### config.mk
export PLATFORM = asap7
export DESIGN_NAME = jogada_turnos
export DESIGN_NICKNAME = d
export VERILOG_FILES = /design/src/rtl/batalha_pkg.sv /design/src/rtl/debounce_key.sv /design/src/rtl/jogada_turnos.sv
export SDC_FILE = /design/constraint.sdc
export NUM_CORES = 1
export LEC_CHECK = 0
export BUFFER_PORTS_ARGS = -buffer_cell BUFx2_ASAP7_75t_R
export CAP_MARGIN = 40
export CELL_PAD_IN_SITES_DETAIL_PLACEMENT = 0
export CELL_PAD_IN_SITES_GLOBAL_PLACEMENT = 1
export CORE_ASPECT_RATIO = 1.25
export CORE_UTILIZATION = 30
export CORNER = WC
export DETAILED_ROUTE_END_ITERATION = 12
export PLACE_DENSITY_LB_ADDON = 0.1
export SYNTH_ARGS = -nofsm -noshare
export SYNTH_HDL_FRONTEND = slang
export SYNTH_HIERARCHICAL = 1
export SYNTH_MINIMUM_KEEP_SIZE = 0
export SYNTH_SLANG_ARGS = --single-unit
export TNS_END_PERCENT = 50
### constraint.sdc
# times in ps, capacitances in fF
create_clock -name CLOCK_50 -period 804 [get_ports CLOCK_50]
set_input_delay 0 -clock CLOCK_50 [delete_from_list [all_inputs] [get_ports CLOCK_50]]
set_output_delay 0 -clock CLOCK_50 [all_outputs]
set_load 1 [all_outputs]
### src/rtl/batalha_pkg.sv
// Shared types and constants for the battleship turn controller and its helpers.
package batalha_pkg;

  localparam int POS_W          = 3;
  localparam int DEB_CYCLES_DEF = 1000000;

  typedef enum logic [1:0] {
    HIDE,
    SHOOT,
    WAIT,
    DONE
  } state_t;

endpackage

### src/rtl/debounce_key.sv
// Pushbutton conditioner: 2-FF synchronizer, stability counter and a one-cycle
// press pulse on the debounced falling edge of an active-low key.
module debounce_key
  import batalha_pkg::*;
#(
  parameter int DEB_CYCLES = DEB_CYCLES_DEF
) (
  input  logic clk,
  input  logic reset,
  input  logic key_n,
  output logic press
);

  localparam int CNT_W = (DEB_CYCLES > 1) ? $clog2(DEB_CYCLES) : 1;
  localparam logic [CNT_W-1:0] CNT_LAST = CNT_W'(DEB_CYCLES - 1);

  logic [1:0]       sync_q;
  logic             key_sync;
  logic             level_q;
  logic             armed_q;
  logic [CNT_W-1:0] cnt_q;

  // NOTE: the synchronizer flops carry no reset; they only hold sampled copies of key_n.
  always_ff @(posedge clk) begin
    sync_q <= {sync_q[0], key_n};
  end

  assign key_sync = sync_q[1];

  // armed_q blocks the press from a button that was already held when reset released.
  // NOTE: sequential state uses <= so every register reads pre-edge values.
  always_ff @(posedge clk) begin
    if (reset) begin
      level_q <= 1'b1;
      armed_q <= 1'b0;
      cnt_q   <= '0;
      press   <= 1'b0;
    end else begin
      press <= 1'b0;
      if (key_sync) armed_q <= 1'b1;
      if (key_sync != level_q) begin
        if (cnt_q == CNT_LAST) begin
          level_q <= key_sync;
          cnt_q   <= '0;
          press   <= ~key_sync & armed_q;
        end else begin
          cnt_q <= cnt_q + 1'b1;
        end
      end else begin
        cnt_q <= '0;
      end
    end
  end

endmodule

### src/rtl/jogada_turnos.sv
// Battleship move-entry/turn controller: hide ship, then up to MAX_SHOTS guesses.
// Define JOGADA_REPEAT_FILTER_EN to reject repeated guesses (adds repeat_rej).
module jogada_turnos
  import batalha_pkg::*;
#(
  parameter int DEB_CYCLES = DEB_CYCLES_DEF,
  parameter int MAX_SHOTS  = 6
) (
  input  logic             CLOCK_50,
  input  logic             reset,
  input  logic             key_n,
  input  logic [POS_W-1:0] sw_p1,
  input  logic [POS_W-1:0] sw_p2,
  input  logic             hit,
  output logic [POS_W-1:0] ship_pos,
  output logic [POS_W-1:0] guess_pos,
  output logic             guess_valid,
  output logic             turn_p2,
  output logic [2:0]       shots,
  output logic             game_over,
  output logic             p2_wins
`ifdef JOGADA_REPEAT_FILTER_EN
  ,
  output logic             repeat_rej
`endif
);

  state_t state_q, state_d;
  logic   press;
  logic   take_ship, take_guess, finish, win;

  debounce_key #(
    .DEB_CYCLES(DEB_CYCLES)
  ) u_key (
    .clk  (CLOCK_50),
    .reset(reset),
    .key_n(key_n),
    .press(press)
  );

`ifdef JOGADA_REPEAT_FILTER_EN
  logic [7:0] tried_q;
  logic       rej;
`endif

  // While guess_valid is high the comparator is still working, so SHOOT holds one
  // extra cycle and WAIT lands exactly on the cycle hit becomes valid.
  always_comb begin
    // NOTE: every signal gets a default first so no latch is inferred.
    state_d    = state_q;
    take_ship  = 1'b0;
    take_guess = 1'b0;
    finish     = 1'b0;
    win        = 1'b0;
    turn_p2    = 1'b0;
`ifdef JOGADA_REPEAT_FILTER_EN
    rej        = 1'b0;
`endif
    case (state_q)
      HIDE: begin
        if (press) begin
          take_ship = 1'b1;
          state_d   = SHOOT;
        end
      end
      SHOOT: begin
        turn_p2 = ~guess_valid;
        if (guess_valid) begin
          state_d = WAIT;
        end else if (press) begin
`ifdef JOGADA_REPEAT_FILTER_EN
          if (tried_q[sw_p2]) rej = 1'b1;
          else                take_guess = 1'b1;
`else
          take_guess = 1'b1;
`endif
        end
      end
      WAIT: begin
        if (hit) begin
          finish  = 1'b1;
          win     = 1'b1;
          state_d = DONE;
        end else if (shots == 3'(MAX_SHOTS)) begin
          finish  = 1'b1;
          state_d = DONE;
        end else begin
          state_d = SHOOT;
        end
      end
      DONE:    state_d = DONE;
      default: state_d = HIDE;
    endcase
  end

  always_ff @(posedge CLOCK_50) begin
    if (reset) begin
      state_q     <= HIDE;
      ship_pos    <= '0;
      guess_pos   <= '0;
      guess_valid <= 1'b0;
      shots       <= '0;
      game_over   <= 1'b0;
      p2_wins     <= 1'b0;
    end else begin
      state_q     <= state_d;
      guess_valid <= take_guess;
      if (take_ship) ship_pos <= sw_p1;
      if (take_guess) begin
        guess_pos <= sw_p2;
        shots     <= shots + 1'b1;
      end
      if (finish) begin
        game_over <= 1'b1;
        p2_wins   <= win;
      end
    end
  end

`ifdef JOGADA_REPEAT_FILTER_EN
  always_ff @(posedge CLOCK_50) begin
    if (reset) begin
      tried_q    <= '0;
      repeat_rej <= 1'b0;
    end else begin
      repeat_rej <= rej;
      if (take_guess) tried_q[sw_p2] <= 1'b1;
    end
  end
`endif

endmodule
After elaboration in Yosys (flattened, before gate mapping)

Index checks and enable logic that the tools add are counted.
W data, S select, Z words.

Input bits: 10
Flip-flop bits (word level): 39
Output and inout bits: 13
Logic and storage cells: 47

Equality and inequality tests: 8
Bitwise operators: 5
Reductions and logical operators: 5
Muxes and demuxes: 15
Add/subtract/negate cells: 2

Operators by type and width:

| kind                    | number |
|---|---|
| $add A20 B1 Y20 const B | 1 |
| $eq A20 B20 Y1 const B  | 1 |
| $mux W1                 | 10 |
| $mux W2                 | 4 |
| $pmux W2 S4             | 1 |
| $reduce_or A3 Y1        | 2 |
| $eq A2 B2 Y1 const B    | 2 |
| $not A1 Y1              | 4 |
| $reduce_and A2 Y1       | 2 |
| $add A3 B1 Y3 const B   | 1 |
| $eq A3 B3 Y1 const B    | 1 |
| $eq A2 B1 Y1 const B    | 1 |
| $logic_not A2 Y1        | 1 |
| $ne A2 B1 Y1 const B    | 1 |
| $ne A2 B2 Y1 const B    | 1 |
| $and A1 B1 Y1           | 1 |
| $ne A1 B1 Y1            | 1 |

Depth between registers and ports, before layout

Gate-level depths: netlist (run 1).

Word-level depth: 4
Gate-level depth with buffers: 7
Mapped depth without buffers: 5

Cells and area by module

The synthesis (run 1) kept the hierarchy.

Modules (own cells, without submodules):

| module        | sequential area each (um^2) | cells each | area an instance (um^2) | times used |
|---|---|---|---|---|
| debounce_key  | 7.290                       | 130        | 18.400                  | 1 |
| jogada_turnos | 4.082                       | 77         | 9.725                   | 1 |

Worst setup path before layout (run 1)

No wires, ideal clock.

Path type: reg-to-reg
From: reg u_key.cnt_q[2]
To: reg u_key.cnt_q[19]
Period minus slack after synthesis: 398.8 ps
Path buffers: 2
Arrival: 368.8 ps
Setup slack: 405.2 ps
Stages on the path, launching flop included: 7
Data required time: 774.0 ps
Setup time: 30.0 ps
Path through: DFFHQNx1 -> OR5x1 -> BUFx6f -> OR3x1 -> BUFx6f -> OR4x1 -> AOI21x1

Longest elaborated chain between the ends: 2
Elaborated cells on any way between the ends: 3
Classes of those cells: 1 x add/sub; 1 x eq/ne; 1 x reduce/logical

RTL lines:

| element                                                 | line               | RTL |
|---|---|---|
| start, declared                                         | debounce_key.sv:21 | `logic [CNT_W-1:0] cnt_q;` |
| start signal, assigned                                  | debounce_key.sv:47 | `cnt_q <= cnt_q + 1'b1;` |
| branches (longest 2 deep; another with $add A20 B1 Y20) | n/a                |  |

Parallel ways; which one is timed is not known.
A chain may end at the register's enable or synchronous reset.

Worst setup path after layout (run 1)

From: reg u_key.cnt_q[2]
To: reg u_key.cnt_q[6]

Same word-level chain as after synthesis.

==> impl_results.md, run 1 <==
* Mapped Area at ~28 um^2
* Setup bufs post-CTS at 0
* CORE AREA at between 90 and 100 um^2
* First-pass GRT wire length at between 800 and 900 um
* Clock buffer depth at 2
* Async SR Flop Fraction at 0%
* Sequential fraction of the synthesis area at around 40%
* Fmax at around 2.1 GHz
* Critical path data arrival time at about 540 ps
* Synth cell types at 32
* Slew @ Worst Pin at around 170 ps
* Total track usage at under 10%
* WL M3 at roughly 250 um
* Antenna cells at 0
* Flop-to-flop setup slack at roughly 330 ps
* Wl on M2 at between 150 and 200 um
* Max VDD drop at slightly above 0.6 mV
* Tightest Hold Check Type: primary input to flip-flop
* Non-Filler Instances at around 320
* CP endpoint kind: flip-flop
* Max-slew violations at 0
* Synth Register Bits at 39
* Number of global-route vias before repair at ~1800
* Worst r2r src: u_key/cnt_q[2]
* CP required at 877 ps
* Total wire length at ~480 um
* Residual DRC at 0
* M4 WL at roughly 27 um
* Share of layout cells above drive strength 1 at approximately 41%
* Layout area overhead at 15.81%
* Syn_nets at approximately 220
* Num CTS Buffers at 5
* Synth Instances at about 210
* Drt pass-1 iters at 2
* Ys Warns at 33
* Final Hold Viols at 0
* Num ports at 23
* Fillers at about 470
* Pre-CTS setup slack at about 340 ps
* Unrepaired setup endpoints after global routing: false
* Top_reg_cell synth: DFFHQNx1
* Clk_skew at around 9 ps
* Post_cts resized at 0
* Largest net degree at the start of global routing at 18
* Crit Path Max Fanout at 17
* Dpl cells at between 200 and 300
* Status: finished clean
* Worst r2r path cells at 4
* Grt total ovfl at 0
* Final setup violating endpoints at 0
* TNS Setup at 0 ps
* Initial core utilization at 31.11%
* Post-DR vias/cell at roughly 5.4
* Site row count at 39
* Worst Hold Path Cells at 4
* Antenna viol nets, final at 0
* Total power divided by cell area at roughly 2300 mW/mm^2
* CTS tree: done
* Final core occ at 36.03%
* Clock sink count at 39
* Clock root buffer: BUFx2
* Setup crit start kind: flip-flop
* Final Critical Period at ~470 ps
* Final setup margin at about 330 ps
* Max-Cap Viols at 0
* I/O Buffers at 22
* Detailed-route via count at about 1700
* Nets at around 260
* Leak Pwr at approximately 400 nW
* Worst Hold End: ship_pos[2]
* Syn_area_per_cell at roughly 0.14 um^2
* Clk slew on worst S/H paths at approximately 57 ps
* Clk Latency, worst-skew pair at 80 ps
* Die area at between 100 and 150 um^2
* R2R Path End: u_key/cnt_q[6]
* Placer Congestion at between 0.4 and 0.5
* WL/cell at 1.491 um
* Setup CP Type: flip-flop to flip-flop
* Die span in x at approximately 11 um
* Hpwl dp at between 300 and 400 um
* H-Tree Depth at 2
* Hold_sp: sw_p1[2]
* Die H at 12.83 um
* Period utilisation layout at roughly three fifths
* Slew margin rel. at roughly half
* 1st-iter DRT viols at 29
[state kept, by name (all words and copies together), names as in the netlist]
register       count
game_over          1
shots              3
u_key/armed_q      1
guess_valid        1
u_key/press        1
u_key/sync_q       2
p2_wins            1
ship_pos           3
u_key/level_q      1
state_q            2
u_key/cnt_q       20
guess_pos          3
[kinds of logic (layout without fill, tap and decap cells)]
logic type	count (synthesis)	after routing	share of synthesized area (%)
buffers and inverters	49	88	12.13
XOR/XNOR	11	11	6.325
AO/OA/AOI/OAI	38	38	16.07
AND/OR/NAND/NOR	70	70	25.04
flip-flops	39	39	40.44
[synthesized netlist by cell type (3+ instances only)]
cell type,n,share of area (%)
DFFHQNx1,39,40
INVx1,33,5.1
NOR2x1,16,5.0
AO21x1,10,3.1
OA21x2,9,3.3
XNOR2x2,9,5.1
BUFx6f,8,4.1
OR3x1,8,2.5
NAND2x1,7,2.2
AOI21x1,6,2.5
NOR3x1,6,3.4
OA211x2,6,2.5
AND2x2,5,1.6
AND3x1,5,1.6
OR2x2,5,1.6
OR4x1,5,1.8
AND5x1,4,1.7
AO31x2,3,2.5
BUFx2,3,0.78
OR4x2,3,1.2
OR5x2,3,1.4
[worst max-delay path: stages (launching register included)]
cell	delay (ps)
DFFHQNx1	108
OR5x1	127
NOR2x1	64
AO31x2	115
NOR2x1	46
[report_power, final]
part,internal [mW],switching [mW]
Combinational,0.00200,0.00176
Sequential,0.0450,0.000208
Clock,0.0109,0.0143
[metrics by stage]
step / total power, mW / instance area (um^2) / hold slack (ps)
after CTS: 0.07561 / 32.57 / 7.520
after detailed placement: 0.05005 / 30.18 / 9.091
after global placement: 0.05007 / 30.18 / 8.964
after floorplan: 0.04968 / 28.12 / -16.02
final: 0.07457 / 32.57 / 11.85
after global routing: 0.07738 / 32.57 / 1.896
[what timing repair did]
action,CTS,global route
hold buffers,23,0
hold endpoints to repair,18,0
endpoints found under the setup margin,0,0
[how the worst max path moves through the flow]
stage              startpoint              end  slack (ps)
2_1_floorplan  u_key/cnt_q[2]  u_key/cnt_q[19]         405
3_3_place_gp   u_key/cnt_q[2]   u_key/cnt_q[9]         351
3_5_place_dp   u_key/cnt_q[2]   u_key/cnt_q[8]         344
4_1_cts        u_key/cnt_q[2]   u_key/cnt_q[6]         333
5_1_grt        u_key/cnt_q[2]   u_key/cnt_q[6]         308
6_report       u_key/cnt_q[2]   u_key/cnt_q[6]         335
[final cells by class]
class,count,area (um^2),area share [%]
clock buffers,8,0.7144,2.193
inverters,35,1.589,4.879
multi-input cells,119,13.34,40.96
flip-flops and latches,39,11.37,34.91
well taps,78,2.274,6.983
repair buffers,45,3.281,10.07
[layer usage]
layer | global-route usage [%] | up-vias | part of all wire, %
M1 | - | 758 | -
M2 | 9.255 | 929 | 40
M3 | 9.935 | 42 | 51
M4 | 1.716 | 19 | 5.6
M5 | 1.791 | 0 | 3.3
M6 | 0 | 0 | 0
M7 | 0 | - | 0
[layout by cell type, fill, tap and decap left out, types with 2 or more instances in the layout]
cell type,n
OA21x2,9
NAND2x1,7
AO31x2,3
OR4x1,5
NOR2x1,16
OR5x2,3
AO21x1,10
OR2x2,5
OA211x2,6
AND5x1,4
OR3x1,8
OAI21x1,2
AND2x2,5
INVx1,33
AND3x1,5
XNOR2x2,9
NOR3x1,6
OR4x2,3
BUFx2,52
OR5x1,2
DFFHQNx1,39
AOI21x1,6
No activity file was read; power rests on OpenSTA's default activity.
==> run 2: changes to the inputs <==
- clock period: 804 -> 430 ps (I/O delays scaled with it)
==> impl_results.md, run 2 (same netlist as run 1, synthesis figures left out) <==
* Die area at approximately 140 um^2
* Share of layout cells above drive strength 1 at about 44%
* Crit Path Max Fanout at 8
* Clock buffer depth at 2
* Drt pass-1 iters at 3
* Total power divided by cell area at 4201 mW/mm^2
* Final Hold Viols at 0
* WL/cell at 1.456 um
* Die span in x at ~11 um
* Placer Congestion at around 0.5
* First-pass GRT wire length at between 800 and 900 um
* M4 WL at 27 um
* Num ports at 23
* Max-slew violations at 0
* CP top delay family: simple AND/OR/NAND/NOR gates
* Pre-CTS setup slack at around 27 ps
* TNS Setup at 0 ps
* Flop-to-flop setup slack at about 21 ps
* CP Cell Sequence: OR5x1 > BUFx2 > NOR3x1 > XNOR2x2 > NOR2x1
* Wl on M2 at slightly above 200 um
* Most common cell after layout, fill and taps aside: BUFx2
* 1st-iter DRT viols at 24
* Period utilisation layout at roughly 95%
* Antenna cells at 0
* CP required at a little under 500 ps
* CP max-delay cell: OR5x1
* Cell Area, Placed at about 31 um^2
* Fin area at roughly 34 um^2
* Residual DRC at 0
* Clock sink count at 39
* Slew @ Worst Pin at roughly 130 ps
* Commonest non-fill, non-tap cells in the layout: 64 x BUFx2, 39 x DFFHQNx1, 33 x INVx1
* Grt total ovfl at 0
* Final setup margin at between 20 and 25 ps
* Tightest Hold Check Type: primary input to flip-flop
* Slew margin rel. at 60.42%
* Unrepaired setup endpoints after global routing: false
* Max-Cap Viols at 0
* I/O Buffers at 22
* Critical path data arrival time at 468 ps
* Reg with most FFs: u_key/cnt_q
* Detailed-route via count at ~1800
* Hpwl dp at approximately 370 um
* Setup crit start kind: flip-flop
* Number of global-route vias before repair at 1766
* Setup CP Type: flip-flop to flip-flop
* Layout area overhead at 20.63%
* Nets at 271
* CTS tree: done
* Initial core utilization at 31.11%
* Clock root buffer: BUFx2
* Total wire length at a little under 500 um
* Site row count at 39
* Final setup violating endpoints at 0
* Num CTS Buffers at 5
* Setup bufs post-CTS at 0
* Fmax at around 2.4 GHz
* Final Critical Period at just over 400 ps
* Clk slew on worst S/H paths at between 60 and 70 ps
* Leak Pwr at between 400 and 500 nW
* Critical Path Max Stage Delay at between 100 and 150 ps
* Largest net degree at the start of global routing at 13
* Status: finished clean
* CP endpoint kind: flip-flop
* WL M3 at 244 um
* Clk Latency, worst-skew pair at between 80 and 90 ps
* Die H at between 10 and 15 um
* CORE AREA at 90.41 um^2
* Max VDD drop at between 1 and 1.5 mV
* Clk_skew at roughly 9.9 ps
* Largest register FFs at 20
* CP bufs+invs at 1
* Tot Pwr at around 0.14 mW
* Final core occ at around 38%
* Antenna viol nets, final at 0
* H-Tree Depth at 2
* Post-DR vias/cell at between 5 and 6
* Total track usage at under 10%
[run 2: cell count changes in the layout (fill, tap and decap cells not counted), sizes merged]
cell,previous run,this run
BUF,53,68
INV,35,36
[run 2: per-stage QoR]
step / hold slack (ps) / cells
detailed placement: 9.080 / 308
global placement: 9.006 / 308
floorplan: -16.02 / 207
global route: 0.3644 / 340
finish: 9.445 / 340
CTS: 5.158 / 339
[run 2: repair_timing]
item / in CTS / in global routing
hold buffers: 23 / 1
endpoints found under the setup margin: 0 / 0
endpoints found under the hold margin: 18 / 1
resized for setup: 0 / 0
[run 2: final timing paths]
check	start	end	depth (start not counted)
min reg2reg	u_key/sync_q[0]	u_key/sync_q[1]	1
min	sw_p1[1]	ship_pos[1]	4
max	u_key/cnt_q[1]	u_key/cnt_q[11]	5
max reg2reg	u_key/cnt_q[1]	u_key/cnt_q[11]	5
[run 2: power by group]
| group | internal [mW] | switching [mW] |
|---|---|---|
| logic | 0.00443 | 0.00351 |
| clock network | 0.0210 | 0.0286 |
| registers | 0.0842 | 0.000312 |
[run 2: cell type report]
cell class	count	area (um^2)
Multi-Input combinational cell	119	13.34
Sequential cell	39	11.37
Tap cell	78	2.274
Fill cell	455	56.48
Inverter	35	1.589
Timing Repair Buffer	61	4.593
Clock buffer	7	0.6853
Clock inverter	1	0.07290
[run 2: routing by layer]
metal | GRT usage [%] | part of all wire [%]
M7 | 0 | 0
M6 | 0 | 0
M5 | 1.761 | 3.6
M4 | 1.686 | 5.5
M3 | 9.822 | 49
M2 | 9.888 | 41
[run 2: worst reg2reg max path, stage delays in order (launching register included)]
cell and delay (ps):
DFFHQNx1 98, OR5x1 107, BUFx2 53, NOR3x1 46, XNOR2x2 70, NOR2x1 15
==> run 3: changes to the inputs <==
- BUFFER_PORTS_ARGS: -buffer_cell BUFx2_ASAP7_75t_R -> unset
- DONT_BUFFER_PORTS: unset -> 1
==> impl_results.md, run 3 (same netlist as run 1, synthesis figures left out) <==
* Total track usage at between 4 and 5%
* Most common cell after layout, fill and taps aside: BUFx2
* Clock buffer depth at 2
* Clock root buffer: BUFx2
* Slew margin rel. at 59.53%
* Period utilisation layout at a little over nine tenths
* Status: finished clean
* Largest net degree at the start of global routing at 12
* Setup bufs post-CTS at 0
* Layout area overhead at 16.23%
* Reg area at roughly 11 um^2
* Placer Congestion at approximately 0.49
* Setup crit start kind: flip-flop
* Site row count at 39
* CORE AREA at between 90 and 100 um^2
* Detailed-route via count at ~1800
* Multi-input gate area in the final layout at roughly 13 um^2
* Fillers at roughly 450
* Crit Path Max Fanout at 10
* Worst r2r src: u_key/cnt_q[1]
* Leak Pwr at between 300 and 400 nW
* Num ports at 23
* Critical path data arrival time at around 470 ps
* H-Tree Depth at 2
* Setup CP Type: flip-flop to flip-flop
* Final Critical Period at between 400 and 500 ps
* Residual DRC at 0
* Wl on M2 at around 200 um
* Max-slew violations at 0
* Largest register FFs at 20
* Final Hold Viols at 0
* Nets at around 260
* CP Launch Point: u_key/cnt_q[1]
* Drt pass-1 iters at 3
* Post-DR vias/cell at roughly 5.6
* WL/cell at 1.514 um
* Final setup violating endpoints at 0
* Tightest Hold Check Type: primary input to flip-flop
* Commonest non-fill, non-tap cells in the layout: 48 x BUFx2, 39 x DFFHQNx1, 33 x INVx1
* Clk_skew at between 7 and 8 ps
* Critical Path Max Stage Delay at 103 ps
* Total power divided by cell area at around 4300 mW/mm^2
* Hpwl dp at ~360 um
* Clk slew on worst S/H paths at about 52 ps
* M4 WL at between 30 and 40 um
* Worst hold margin at about 11 ps
* Num CTS Buffers at 5
* CP max-delay cell: OR5x1
* Die area at approximately 140 um^2
* Hold_sp: reset
* Antenna cells at 0
* I/O Buffers at 0
* CP required at between 400 and 500 ps
* Clock sink count at 39
* TNS Setup at 0 ps
* Die span in x at roughly 11 um
* CP endpoint kind: flip-flop
* Grt total ovfl at 0
* Total wire length at between 400 and 500 um
* Share of layout cells above drive strength 1 at 40.41%
* Cell Area, Placed at around 30 um^2
* Number of global-route vias before repair at 1808
* First-pass GRT wire length at 798 um
* Initial core utilization at 31.11%
* Antenna viol nets, final at 0
* CP Cell Sequence: OR5x1 > OR3x1 > OR4x1 > AOI21x1
* Slew @ Worst Pin at about 130 ps
* Max VDD drop at between 1 and 1.5 mV
* Post-CTS Hold Buffers at 34
* Die H at around 13 um
* Max-Cap Viols at 0
* Reg with most FFs: u_key/cnt_q
* 1st-iter DRT viols at 36
* Fin area at between 30 and 40 um^2
* Post_cts resized at 0
* Fmax at roughly 2.4 GHz
* WL M3 at approximately 240 um
* Clk Latency, worst-skew pair at between 70 and 80 ps
* Tot Pwr at 0.1392 mW
* Unrepaired setup endpoints after global routing: false
* CTS tree: done
==> run 3: worst max-delay path: cells and delay by family (launching register included) <==
kind | cells | cell delay (ps)
compound gates | 1 | 19
flops | 1 | 98
simple gates | 3 | 274
==> run 3: routing by layer <==
layer,vias to the layer above,GRT usage [%],share of wire (%)
M3,58,9.463,49
M1,757,-,-
M4,15,1.626,6.5
M7,-,0,0
M6,0,0,0
M5,0,1.579,3.5
M2,987,9.407,40
==> run 3: path summary, 6_finish.rpt <==
check	to	slack [ps]	cells after the start
worst max-delay path	u_key/cnt_q[19]	18	4
worst min-delay path	u_key/armed_q	11	5
worst max register to register	u_key/cnt_q[19]	18	4
worst min register to register	u_key/sync_q[1]	63	1
==> run 3: area by class of cell <==
cell class,count,share of cell area [%]
Clock buffer,7,2.096
Inverter,35,4.862
Multi-Input combinational cell,119,40.81
Sequential cell,39,34.79
Tap cell,78,6.958
Timing Repair Buffer,45,10.48
==> run 3: metrics by stage <==
stage	setup slack (ps)	std cells	util (%)
floorplan	31.21	207	-
global placement	27.42	282	32.66
detailed placement	23.65	282	32.66
CTS	15.24	323	36.16
global route	2.323	323	36.16
finish	17.78	323	36.16
==> run 3: power by group <==
| part | switching [mW] | leakage, nW | total (mW) | internal, mW |
|---|---|---|---|---|
| clock | 0.0267 | 10.8 | 0.0470 | 0.0202 |
| combinational | 0.00347 | 287 | 0.00765 | 0.00389 |
| sequential | 0.000299 | 101 | 0.0846 | 0.0842 |
